--- config.mk ---
export PLATFORM = asap7
export DESIGN_NAME = clip_record_controller_flat
export DESIGN_NICKNAME = d
export VERILOG_FILES = /design/src/rtl/clip_record_controller_if.sv /design/src/rtl/clip_record_controller.sv /design/src/flat_wrapper.sv
export SDC_FILE = /design/constraint.sdc
export NUM_CORES = 1
export LEC_CHECK = 0
export BUFFER_PORTS_ARGS = -buffer_cell BUFx2_ASAP7_75t_R
export CORE_MARGIN = 1
export CORE_UTILIZATION = 50
export CORNER = BC
export CTS_CLUSTER_DIAMETER = 40
export DETAILED_ROUTE_END_ITERATION = 7
export HOLD_SLACK_MARGIN = 10.0
export PLACE_DENSITY = 0.72
export SYNTH_ARGS = -nofsm -noshare
export SYNTH_HDL_FRONTEND = slang
export SYNTH_SLANG_ARGS = --single-unit
--- constraint.sdc ---
# times in ps, capacitances in fF
create_clock -name clock -period 770 [get_ports clock]
set_input_delay 231 -clock clock [delete_from_list [all_inputs] [get_ports clock]]
set_output_delay 231 -clock clock [all_outputs]
set_load 3 [all_outputs]
--- src/rtl/clip_record_controller_if.sv ---
// Sample-RAM port bundle between the clip controller and the single-port clip RAM.
//   mem_addr  : {clip, offset} address
//   mem_we    : write strobe, mem_wdata carries the sample
//   mem_re    : read strobe, mem_rdata is valid the cycle after mem_re
// master = controller side, slave = RAM side.
interface clip_record_controller_if #(
    parameter int ADDR_W = 14,
    parameter int DATA_W = 8
);
    logic [ADDR_W:0]   mem_addr;
    logic              mem_we;
    logic [DATA_W-1:0] mem_wdata;
    logic              mem_re;
    logic [DATA_W-1:0] mem_rdata;

    modport master (
        output mem_addr,
        output mem_we,
        output mem_wdata,
        output mem_re,
        input  mem_rdata
    );

    modport slave (
        input  mem_addr,
        input  mem_we,
        input  mem_wdata,
        input  mem_re,
        output mem_rdata
    );
endinterface

--- src/rtl/clip_record_controller.sv ---
// Two-clip audio record/play sequencer driving a single-port sample RAM.
//   clock, reset        : system clock, asynchronous active-high reset
//   rec/play/stop_pulse : one-cycle commands from the button edge logic
//   clip_wr / clip_r    : clip selection, latched when a record / play starts
//   sample_tick         : sample-rate strobe; sample_in is the ADC sample
//   mem                 : sample RAM port (master side)
//   audio_out           : last played sample (held), audio_valid pulses on update
//   rec_busy/play_busy  : high while recording / playing
//   done                : one-cycle pulse on every return to idle
// All outputs are registered.
module clip_record_controller #(
    parameter int ADDR_W = 14,
    parameter int DATA_W = 8
) (
    input  logic                      clock,
    input  logic                      reset,
    input  logic                      rec_pulse,
    input  logic                      play_pulse,
    input  logic                      stop_pulse,
    input  logic                      clip_wr,
    input  logic                      clip_r,
    input  logic                      sample_tick,
    input  logic [DATA_W-1:0]         sample_in,
    clip_record_controller_if.master  mem,
    output logic [DATA_W-1:0]         audio_out,
    output logic                      audio_valid,
    output logic                      rec_busy,
    output logic                      play_busy,
    output logic                      done
);

    localparam int LenW = ADDR_W + 1;

    typedef enum logic [2:0] {
        StIdle,
        StRecWait,
        StRecWr,
        StPlayWait,
        StPlayRd,
        StPlayOut
    } state_e;

    state_e              state_q;
    logic                clip_q;
    logic [ADDR_W-1:0]   ptr_q;
    logic [ADDR_W:0]     len_q [2];
    logic [ADDR_W:0]     addr_q;
    logic                we_q;
    logic                re_q;
    logic [DATA_W-1:0]   wdata_q;

    assign mem.mem_addr  = addr_q;
    assign mem.mem_we    = we_q;
    assign mem.mem_wdata = wdata_q;
    assign mem.mem_re    = re_q;

    always_ff @(posedge clock or posedge reset) begin
        if (reset) begin
            state_q     <= StIdle;
            clip_q      <= 1'b0;
            ptr_q       <= '0;
            len_q[0]    <= '0;
            len_q[1]    <= '0;
            addr_q      <= '0;
            we_q        <= 1'b0;
            re_q        <= 1'b0;
            wdata_q     <= '0;
            audio_out   <= '0;
            audio_valid <= 1'b0;
            rec_busy    <= 1'b0;
            play_busy   <= 1'b0;
            done        <= 1'b0;
        end else begin
            // Strobes default low; each state raises the one it needs.
            we_q        <= 1'b0;
            re_q        <= 1'b0;
            audio_valid <= 1'b0;
            done        <= 1'b0;
            case (state_q)
                StIdle: begin
                    // Record wins over play; stop is meaningless here.
                    if (rec_pulse) begin
                        clip_q   <= clip_wr;
                        ptr_q    <= '0;
                        state_q  <= StRecWait;
                        rec_busy <= 1'b1;
                    end else if (play_pulse) begin
                        clip_q <= clip_r;
                        ptr_q  <= '0;
                        if (len_q[clip_r] == '0) begin
                            done <= 1'b1;
                        end else begin
                            state_q   <= StPlayWait;
                            play_busy <= 1'b1;
                        end
                    end
                end
                StRecWait: begin
                    // Stop beats a coincident tick: that sample is dropped.
                    if (stop_pulse) begin
                        len_q[clip_q] <= {1'b0, ptr_q};
                        state_q       <= StIdle;
                        rec_busy      <= 1'b0;
                        done          <= 1'b1;
                    end else if (sample_tick) begin
                        we_q    <= 1'b1;
                        addr_q  <= {clip_q, ptr_q};
                        wdata_q <= sample_in;
                        state_q <= StRecWr;
                    end
                end
                StRecWr: begin
                    // The write is on the bus this cycle; a stop here or a full
                    // clip counts it. A full clip yields len = 2**ADDR_W.
                    if (stop_pulse || (&ptr_q)) begin
                        len_q[clip_q] <= {1'b0, ptr_q} + LenW'(1);
                        state_q       <= StIdle;
                        rec_busy      <= 1'b0;
                        done          <= 1'b1;
                    end else begin
                        ptr_q   <= ptr_q + ADDR_W'(1);
                        state_q <= StRecWait;
                    end
                end
                StPlayWait: begin
                    if (stop_pulse) begin
                        state_q   <= StIdle;
                        play_busy <= 1'b0;
                        done      <= 1'b1;
                    end else if (sample_tick) begin
                        re_q    <= 1'b1;
                        addr_q  <= {clip_q, ptr_q};
                        state_q <= StPlayRd;
                    end
                end
                StPlayRd: begin
                    // Aborting here discards the read already issued.
                    if (stop_pulse) begin
                        state_q   <= StIdle;
                        play_busy <= 1'b0;
                        done      <= 1'b1;
                    end else begin
                        state_q <= StPlayOut;
                    end
                end
                StPlayOut: begin
                    // mem_rdata is valid now for the read issued last cycle.
                    audio_out   <= mem.mem_rdata;
                    audio_valid <= 1'b1;
                    if (stop_pulse || ({1'b0, ptr_q} == len_q[clip_q] - LenW'(1))) begin
                        state_q   <= StIdle;
                        play_busy <= 1'b0;
                        done      <= 1'b1;
                    end else begin
                        ptr_q   <= ptr_q + ADDR_W'(1);
                        state_q <= StPlayWait;
                    end
                end
                default: begin
                    state_q   <= StIdle;
                    rec_busy  <= 1'b0;
                    play_busy <= 1'b0;
                end
            endcase
        end
    end

endmodule

--- src/flat_wrapper.sv ---
// flat-port wrapper written by rule: the top's interface ports become plain ports
module clip_record_controller_flat 
#(
    parameter int ADDR_W = 14,
    parameter int DATA_W = 8
)
  (clock, reset, rec_pulse, play_pulse, stop_pulse, clip_wr, clip_r, sample_tick, sample_in, audio_out, audio_valid, rec_busy, play_busy, done, mem_mem_addr, mem_mem_we, mem_mem_wdata, mem_mem_re, mem_mem_rdata);
  clip_record_controller_if #(.ADDR_W(ADDR_W), .DATA_W(DATA_W)) mem_i ();
  input  logic clock;
  input  logic reset;
  input  logic rec_pulse;
  input  logic play_pulse;
  input  logic stop_pulse;
  input  logic clip_wr;
  input  logic clip_r;
  input  logic sample_tick;
  input  logic [DATA_W-1:0] sample_in;
  output logic [DATA_W-1:0] audio_out;
  output logic audio_valid;
  output logic rec_busy;
  output logic play_busy;
  output logic done;
  output wire logic [$bits(mem_i.mem_addr)-1:0] mem_mem_addr;
  output wire logic [$bits(mem_i.mem_we)-1:0] mem_mem_we;
  output wire logic [$bits(mem_i.mem_wdata)-1:0] mem_mem_wdata;
  output wire logic [$bits(mem_i.mem_re)-1:0] mem_mem_re;
  input wire logic [$bits(mem_i.mem_rdata)-1:0] mem_mem_rdata;
  assign mem_mem_addr = mem_i.mem_addr;
  assign mem_mem_we = mem_i.mem_we;
  assign mem_mem_wdata = mem_i.mem_wdata;
  assign mem_mem_re = mem_i.mem_re;
  assign mem_i.mem_rdata = mem_mem_rdata;
  clip_record_controller #(.ADDR_W(ADDR_W), .DATA_W(DATA_W)) u_core (.clock(clock), .reset(reset), .rec_pulse(rec_pulse), .play_pulse(play_pulse), .stop_pulse(stop_pulse), .clip_wr(clip_wr), .clip_r(clip_r), .sample_tick(sample_tick), .sample_in(sample_in), .mem(mem_i), .audio_out(audio_out), .audio_valid(audio_valid), .rec_busy(rec_busy), .play_busy(play_busy), .done(done));
endmodule
==> impl_metrics.yaml, run 1 <==
drt:
  finalWirelength_um: 1550
  vias: 5511
  ant_nets: 0
  wl_per_cell_um: 1.99
  via_per_inst: 7.07
  drc: 0
  drtIter0Drc: 151
  dr.pass1.iters: 3
global_routing:
  grt_pass1_vias: 5080
  grt_max_degree: 57
  grtUsageTotal_pct: 9.21
  grt_overflow: 0
  grt_pass1_wl_um: 2490
timing:
  tightest_slew_ps: 198
  fin_crit_sh_pct: 61.1
  slew_headroom_pct: 38.3
  period_needed_ps: 471
  slew_viol_final: 0
  rsz0062_at_grt: "false"
  fin_setup_tns_ps: 0
  finClkSkew_ps: 4.29
  setup_viol: 0
  fmax_ghz: 2.12
  final_hold_viol_count: 0
setup_path:
  cp_max_fo: 25
  path_class: "flop to flop"
  cp-end-kind: "flop"
  slowest_delay_ps: 92
  cp-start-kind: "flop"
  path_cells: "INVx1, AO21x1, AND4x1, AND4x1, XNOR2x2, AND5x1, NAND3x1, NAND3x2, OAI22x1"
  critPathArrivalTime_ps: 513
  crit_top_cell: "AND4x1"
  cp_slowest_cell: "DFFASRHQNx1"
  required_ps: 812
clocking:
  postCtsHoldBufs: 0
  cts_setup_buffers: 0
  cts_buffers: 9
  clockBufferDepth: 2
  cts_resized: 0
  clk_pin_slew_ps: 20
  cts.sinks: 85
  cts_tree: "built"
  clk_latency_ps: 50
  h-tree-depth: 3
  cts_root_buffer: "BUFx4"
hold_path:
  hp-class: "flop to flop"
status:
  status: "finished, final reports clean"
power_and_ir_drop:
  power.total_mw: 1.02
  power.leakage_nw: 44.2
  vdd_drop_max_uv: 2380
  powerDensity_nw_per_um2: 11700
place:
  hpwl_um: 1170
  portBuffers: 60
  place_congestion: 0.559
synthesis:
  yosysTopAreaCell: "DFFASRHQNx1"
  synth_cell_types: 36
  synth_top_cell_area_share_pct: 41.5
  avgSynthCellArea_um2: 0.138
  async_flop_share_pct: 100
  yosys_warnings: 1
  syn-cell-area_um2: 77.7
  synth_area_leaders: "DFFASRHQNx1 (41%), OA21x2 (9.3%), NAND2x1 (6.5%), AO21x1 (5.4%), XNOR2x2 (5.4%)"
  synth-seq-cells: 85
  synth_ff_type: "DFFASRHQNx1"
  synth_cells: 564
  seq_area_frac_synth_pct: 41.5
job:
  drv_cap: 0
floorplanning:
  die_w_um: 14.5
  die-area_um2: 209
  core_um2: 151
  rows: 45
  pin_count: 61
  initial_core_util_pct: 51.5
  die_h_um: 14.5
layout:
  fin_nets: 709
  syn_to_final_growth_pct: 12.0
  antennaDiodeCount: 0
  drive_above_1_share_pct: 35.2
flip-flops by register name (all words and copies together), names as in the netlist:
name,flops
u_core.audio_out,8
u_core.audio_valid,1
u_core.mem.mem_we,1
u_core.clip_q,1
u_core.play_busy,1
u_core.mem.mem_wdata,8
u_core.mem.mem_addr,15
u_core.len_q,30
u_core.state_q,3
u_core.rec_busy,1
u_core.done,1
u_core.ptr_q,14
u_core.mem.mem_re,1
synthesized netlist by cell type (15+ instances only):
library cell and instances:
DFFASRHQNx1 85, NAND2x1 58, BUFx2 22, OR2x2 18, AND3x1 20, OA21x2 71, OR3x1 15, INVx1 65
AO21x1 48, AND2x2 31, AND4x1 19, XNOR2x2 26
cells by family after synthesis:
group	count (synthesis)	share of synthesized area (%)
AND/OR/NAND/NOR	187	22.7
XOR/XNOR	31	6.40
flip-flops	85	41.5
other	1	0.0563
buffers and inverters	100	7.83
AO/OA/AOI/OAI	160	21.5
layer usage:
metal	GRT usage, %	wire [µm]	vias up
M1	-	-	2039
M2	20.6	580	3077
M3	19.7	810	339
M4	2.07	119	56
M5	2.36	42	0
M6	0	0	0
M7	0	0	-
through the flow:
| step | hold slack, ps | std cells | util (%) | cell area, µm² | worst slack [ps] |
|---|---|---|---|---|---|
| after floorplan | 41.6 | 648 | - | 81.4 | 367 |
| after global placement | 43.1 | 764 | 56.5 | 85.2 | 323 |
| after detailed placement | 43.6 | 764 | 56.5 | 85.2 | 312 |
| after CTS | 43.7 | 780 | 57.7 | 87.0 | 309 |
| after global routing | 44.9 | 780 | 57.7 | 87.0 | 286 |
| final | 44.5 | 780 | 57.7 | 87.0 | 299 |
layout by cell type, fill, tap and decap left out, drive strengths merged:
cell / netlist / routed
OAI22: 11 / 11
AOI211: 1 / 1
DFFASRHQN: 85 / 85
TIEHI: 1 / 85
BUF: 35 / 73
NAND2: 59 / 59
OA22: 2 / 2
AOI22: 2 / 2
OR2: 19 / 19
AND3: 20 / 20
NAND3: 5 / 5
AO32: 5 / 5
OR5: 1 / 1
OR3: 16 / 16
XNOR2: 26 / 26
AO21: 48 / 48
NOR2: 11 / 11
AND5: 4 / 4
OA211: 7 / 7
OA21: 71 / 71
NOR3: 1 / 1
OR4: 1 / 1
AOI21: 4 / 4
XOR2: 5 / 5
AND4: 19 / 19
INV: 65 / 69
OAI21: 9 / 9
AND2: 31 / 31
critical path, delay by kind of cell, from the launching register on:
kind	cells	cell delay [ps]
AND/OR/NAND/NOR	5	205
XOR/XNOR	1	22
buffers and inverters	1	86
flip-flops	1	92
AO/OA/AOI/OAI	2	46
worst paths after layout:
path | start | to | slack [ps] | depth (start not counted)
max in group asynchronous | reset | u_core.ptr_q[8] | 463 | 3
hold / removal | u_core.ptr_q[2] | u_core.ptr_q[2] | 45 | 1
hold reg to reg | u_core.ptr_q[2] | u_core.ptr_q[2] | 45 | 1
min in group asynchronous | reset | u_core.audio_out[4] | 196 | 2
setup / recovery | u_core.clip_q | u_core.ptr_q[3] | 299 | 9
setup reg to reg | u_core.clip_q | u_core.ptr_q[3] | 299 | 9
layout make-up:
class | count | area [µm²]
fillers | 788 | 63.9
clock buffers | 12 | 1.46
multi-input cells | 378 | 39.4
well taps | 90 | 2.62
inverters | 65 | 2.86
flip-flops and latches | 85 | 32.2
repair buffers | 61 | 4.46
clock inverters | 4 | 0.350
tie cells | 85 | 3.72
power by group:
| group | internal (mW) | total, mW | switching, mW |
|---|---|---|---|
| logic | 0.299 | 0.575 | 0.277 |
| clock network | 0.0504 | 0.110 | 0.0601 |
| registers | 0.260 | 0.330 | 0.0701 |
| total | 0.609 | 1.02 | 0.407 |
Power figures use the tool's default switching activity.
==> inputs of run 2 (changes only) <==
--- a/config.mk
+++ b/config.mk
@@ -5,6 +5,7 @@
 export SDC_FILE = /design/constraint.sdc
 export NUM_CORES = 1
 export LEC_CHECK = 0
+export ABC_AREA = 1
 export BUFFER_PORTS_ARGS = -buffer_cell BUFx2_ASAP7_75t_R
 export CORE_MARGIN = 1
 export CORE_UTILIZATION = 50
@@ -12,7 +13,7 @@
 export CTS_CLUSTER_DIAMETER = 40
 export DETAILED_ROUTE_END_ITERATION = 7
 export HOLD_SLACK_MARGIN = 10.0
-export PLACE_DENSITY = 0.72
+export PLACE_DENSITY = 0.71
 export SYNTH_ARGS = -nofsm -noshare
 export SYNTH_HDL_FRONTEND = slang
 export SYNTH_SLANG_ARGS = --single-unit
==> constraint.sdc (replaced) <==
# times in ps, capacitances in fF
create_clock -name clock -period 490 [get_ports clock]
set_input_delay 147 -clock clock [delete_from_list [all_inputs] [get_ports clock]]
set_output_delay 147 -clock clock [all_outputs]
set_load 3 [all_outputs]
==> run 2 against run 1 <==
Compared with the run above:
- sequential power increased by 9.1%
- highest routed layer unchanged
- via count up 16%
- combinational power rose by 120%
- wire length rose by 13%
- setup slack lost 210 ps
- final area grew 22%
- synthesized cell count grew 31%
- maximum frequency increased by 17%
==> impl_metrics.yaml, run 2 <==
status:
  status: "finished, final reports clean"
clocking:
  clk_latency_ps: 49
  cts_root_buffer: "BUFx4"
  cts_resized: 0
  clk_pin_slew_ps: 20
  cts_setup_buffers: 0
  clockBufferDepth: 2
  postCtsHoldBufs: 0
  h-tree-depth: 3
  cts_buffers: 9
  cts.sinks: 85
  cts_tree: "built"
timing:
  slew_headroom_pct: 38.4
  final_hold_viol_count: 0
  finClkSkew_ps: 3.72
  fmax_ghz: 2.48
  period_needed_ps: 404
  rsz0062_at_grt: "false"
  fin_setup_tns_ps: 0
  slew_viol_final: 0
  fin_crit_sh_pct: 82.4
  tightest_slew_ps: 197
  setup_viol: 0
synthesis:
  avgSynthCellArea_um2: 0.129
  yosysMostFrequentCell: "NAND2x1"
  synth_ff_type: "DFFASRHQNx1"
  syn-cell-area_um2: 95.6
  yosysTopAreaCell: "DFFASRHQNx1"
  synth_cell_types: 34
  async_flop_share_pct: 100
  synth_area_leaders: "DFFASRHQNx1 (34%), NAND2x1 (12%), OAI21x1 (9.0%), NOR2x1 (8.3%), INVx1 (5.0%)"
  yosys_warnings: 1
  synth-seq-cells: 85
  synthTopCellsByCount: "NAND2x1 (128), INVx1 (110), NOR2x1 (91), DFFASRHQNx1 (85), OAI21x1 (74)"
  synth_cells: 740
  seq_area_frac_synth_pct: 33.7
  synth_top_cell_area_share_pct: 33.7
layout:
  top_register: "u_core.len_q"
  layout_common_cells: "NAND2x1 (128), INVx1 (109), NOR2x1 (91)"
  stdcell_area_um2: 106
  ff_latch_area_um2: 32.2
  largest_reg_flops: 30
  layout.cells.non_filler: 980
  antennaDiodeCount: 0
  syn_to_final_growth_pct: 11.1
  layout_commonest_cell: "NAND2x1"
  multiInputGateArea_um2: 55.2
  fin_nets: 899
  fill_cells: 1044
  drive_above_1_share_pct: 19.8
power_and_ir_drop:
  powerDensity_nw_per_um2: 16900
  seqPwrFrac_pct: 20.1
  p_sw_mw: 0.959
  sw_frac_of_total_pct: 53.5
  vdd_drop_max_uv: 4500
  power.internal_mw: 0.832
  power.leakage_nw: 56.2
  combPwrFrac_pct: 70.1
  clockPowerShare_pct: 9.8
setup_path:
  cp_slowest_cell: "DFFASRHQNx1"
  path_cells: "BUFx3, NAND2x1, NAND2x1, NAND2x1, NOR2x1, NAND2x2, XOR2x1, NOR2x1, NAND3x1, OAI21x1, AOI21x1, BUFx6f, NAND3x1, NAND2x1"
  critPathArrivalTime_ps: 439
  cp_max_fo: 14
  crit_top_cell: "NAND2x1"
  slowest_delay_ps: 81
  cp-end-kind: "flop"
  required_ps: 525
  cp-start-kind: "flop"
  r2r_slack_ps: 86
  path_class: "flop to flop"
drt:
  drc: 0
  vias: 6366
  wl_per_cell_um: 1.80
  drtIter0Drc: 168
  wl_m3_um: 832
  wl_m2_um: 736
  ant_nets: 0
  dr.pass1.iters: 4
  via_per_inst: 6.50
  finalWirelength_um: 1760
  wl_m4_um: 138
global_routing:
  grt_max_degree: 56
  grt_overflow: 0
  grtUsageTotal_pct: 8.94
  grt_pass1_vias: 5793
  grt_pass1_wl_um: 2850
floorplanning:
  pin_count: 61
  rows: 50
  core_um2: 186
  die-area_um2: 250
  initial_core_util_pct: 51.4
  die_h_um: 15.8
  die_w_um: 15.8
place:
  dp_cells: 964
  hpwl_um: 1410
  place_area_um2: 104
  portBuffers: 60
  place_congestion: 0.578
hold_path:
  hp-class: "flop to flop"
job:
  drv_cap: 0
run 2: layer usage:
| layer | part of all wire (%) | GRT usage [%] | up-vias |
|---|---|---|---|
| M7 | 0 | 0 | - |
| M1 | - | - | 2499 |
| M4 | 7.8 | 1.89 | 58 |
| M5 | 3.0 | 2.71 | 0 |
| M6 | 0 | 0 | 0 |
| M2 | 42 | 22.7 | 3502 |
| M3 | 47 | 16.6 | 307 |
run 2: worst paths after layout:
| check | from | end | cells past startpoint |
|---|---|---|---|
| hold / removal | u_core.play_busy | u_core.play_busy | 3 |
| max in group asynchronous | reset | u_core.len_q[20] | 3 |
| setup / recovery | u_core.clip_q | u_core.ptr_q[3] | 14 |
| hold reg to reg | u_core.play_busy | u_core.play_busy | 3 |
| setup reg to reg | u_core.clip_q | u_core.ptr_q[3] | 14 |
| min in group asynchronous | reset | u_core.audio_out[4] | 2 |
run 2: kinds of logic after synthesis:
| group | Yosys count | share of synthesized area [%] |
|---|---|---|
| and+or+nand+nor | 333 | 36.2 |
| AOI/OAI and AO/OA | 150 | 16.6 |
| buffers and inverters | 142 | 8.46 |
| DFF | 85 | 33.7 |
| xor gates and xnor gates | 29 | 4.93 |
| other | 1 | 0.0458 |
run 2: layout make-up:
| type | count | area share, % |
|---|---|---|
| inverter | 114 | 4.79 |
| clock inverter | 4 | 0.329 |
| multi-input combinational | 512 | 52.0 |
| sequential | 85 | 30.3 |
| tie | 85 | 3.50 |
| clock buffer | 12 | 1.41 |
| tap | 100 | 2.74 |
| timing repair buffer | 68 | 4.89 |
run 2: power groups by stage:
stage / sequential, mW / combinational (mW) / clock, mW
floorplan: 0.343 / 1.18 / 0
global placement: 0.365 / 1.25 / 0
finish: 0.360 / 1.26 / 0.175
CTS: 0.359 / 1.26 / 0.177
global route: 0.364 / 1.31 / 0.185
detailed placement: 0.365 / 1.26 / 0
run 2: through the flow:
stage	hold slack, ps	utilization [%]	worst slack (ps)	power (mW)
6_report	46.4	57.1	86.0	1.79
5_1_grt	49.2	57.1	73.7	1.86
4_1_cts	46.9	57.1	87.8	1.80
3_5_place_dp	46.5	56.1	90.0	1.62
3_3_place_gp	45.8	56.1	95.0	1.62
2_1_floorplan	50.5	-	176	1.53
run 2: critical path: cells and delay by family (launching register included):
kind | cells | cell delay, ps
AO/OA/AOI/OAI | 2 | 63
AND/OR/NAND/NOR | 9 | 143
flip-flops | 1 | 81
buffers and inverters | 2 | 76
XOR/XNOR | 1 | 18
==> inputs of run 3 (changes only) <==
==> constraint.sdc (replaced) <==
# times in ps, capacitances in fF
create_clock -name clock -period 375 [get_ports clock]
set_input_delay 112.5 -clock clock [delete_from_list [all_inputs] [get_ports clock]]
set_output_delay 112.5 -clock clock [all_outputs]
set_load 3 [all_outputs]
==> run 3 against run 2 <==
Compared with the run above:
- clock skew is 0.24 ps higher
- count of clock-buffer cells in the layout rose by 2
- die area is the same
- register-to-register slack got worse by 59 ps
- worst hold slack got worse by 0.31 ps
- non-clock buffer count is 11 higher
- total power grew 33%
- largest power group unchanged
==> impl_metrics.yaml, run 3 (synthesis results as in run 2) <==
status:
  status: "finished, final reports clean"
timing:
  rsz0062_at_grt: "false"
  fin_setup_tns_ps: 0
  fin_crit_sh_pct: 92.9
  fmax_ghz: 2.87
  fin_ws_ps: 26.7
  final_hold_viol_count: 0
  slew_viol_final: 0
  tightest_slew_ps: 129
  finClkSkew_ps: 3.96
  setup_viol: 0
  slew_headroom_pct: 59.8
  period_needed_ps: 348
floorplanning:
  initial_core_util_pct: 51.4
  pin_count: 61
  die_h_um: 15.8
  die_w_um: 15.8
  core_um2: 186
  rows: 50
  die-area_um2: 250
layout:
  syn_to_final_growth_pct: 12.4
  top_register: "u_core.len_q"
  layout_commonest_cell: "NAND2x1"
  drive_above_1_share_pct: 20.8
  final_core_util_pct: 57.8
  layout.cells.non_filler: 991
  antennaDiodeCount: 0
  fin_nets: 910
  layout_common_cells: "NAND2x1 (128), INVx1 (109), NOR2x1 (91)"
  largest_reg_flops: 30
setup_path:
  required_ps: 408
  critPathArrivalTime_ps: 381
  cp-end-kind: "flop"
  cp-start-kind: "flop"
  path_class: "flop to flop"
  cp_max_fo: 17
global_routing:
  top_usage_layer: "M2"
  use_m3_pct: 17.6
  grt_use_m2_pct: 22.1
  grt_max_degree: 38
  grtUsagem4_pct: 1.81
  grtUsageTotal_pct: 8.96
  grt_pass1_wl_um: 2860
  grt_overflow: 0
  grt_pass1_vias: 5859
place:
  portBuffers: 60
  dp_cells: 975
  dpl_worst_slack_ps: 33.8
  hpwl_um: 1450
  place_congestion: 0.559
clocking:
  h-tree-depth: 3
  cts.sinks: 85
  clk_latency_ps: 48
  cts_resized: 0
  clk_pin_slew_ps: 19
  postCtsHoldBufs: 0
  cts_buffers: 9
  cts_setup_buffers: 0
  cts_tree: "built"
  cts_root_buffer: "BUFx4"
  clockBufferDepth: 2
hold_path:
  hp-class: "flop to flop"
drt:
  via_per_inst: 6.45
  ant_nets: 0
  dr.pass1.iters: 2
  vias: 6392
  drc: 0
  finalWirelength_um: 1780
  wl_per_cell_um: 1.79
  drtIter0Drc: 126
power_and_ir_drop:
  vdd_drop_max_uv: 6140
  power.total_mw: 2.38
  powerDensity_nw_per_um2: 22100
  power.leakage_nw: 57.8
job:
  drv_cap: 0
[run 3: cell count changes in the layout (fill, tap and decap cells not counted)]
cell	change
BUFx3	+6
BUFx12	+1
INVx4	-1
BUFx8	-1
BUFx2	+2
BUFx6f	+5
INVx5	-1
[run 3: where the power goes]
group	internal [mW]	switching [mW]
registers	0.382	0.0707
logic	0.617	1.08
clock network	0.115	0.115
total	1.11	1.26
[run 3: path summary, 6_finish.rpt]
kind | startpoint | end | slack, ps | cells past startpoint
worst min register to register | u_core.play_busy | u_core.play_busy | 46 | 3
max in group asynchronous | reset | u_core.len_q[11] | 207 | 3
worst max register to register | u_core.clip_q | u_core.ptr_q[4] | 27 | 14
worst min-delay path | u_core.play_busy | u_core.play_busy | 46 | 3
worst max-delay path | u_core.clip_q | u_core.ptr_q[4] | 27 | 14
min in group asynchronous | reset | u_core.audio_out[0] | 85 | 2
[run 3: metal layers]
metal,routed length (µm),share of wire (%),up-vias
M1,-,-,2517
M2,729,41,3534
M3,877,49,288
M4,123,6.9,53
M5,44,2.5,0
M6,0,0,0
M7,0,0,-
[run 3: cell type report]
cell class / instances / area (µm²)
sequential: 85 / 32.2
multi-input combinational: 512 / 55.2
tie: 85 / 3.72
timing repair buffer: 79 / 6.44
fill: 1083 / 78.4
clock inverter: 2 / 0.160
tap: 100 / 2.92
clock buffer: 14 / 1.71
inverter: 114 / 5.09
[run 3: metrics by stage]
step	instance area, µm²	hold WS [ps]
2_1_floorplan	99.3	50.5
3_3_place_gp	106	45.6
3_5_place_dp	106	46.0
4_1_cts	107	46.1
5_1_grt	107	48.3
6_report	107	46.1
[run 3: critical path: stages, from the launching register on]
cell and delay [ps]:
DFFASRHQNx1 67, BUFx6f 32, NAND2x1 13, NAND2x1 15, NAND2x1 25, NOR2x1 19, NAND2x2 17, XOR2x1 19
NOR2x1 15, NAND3x1 19, OAI21x1 12, AOI21x1 17, BUFx6f 28, NAND3x1 11, NAND2x1 10
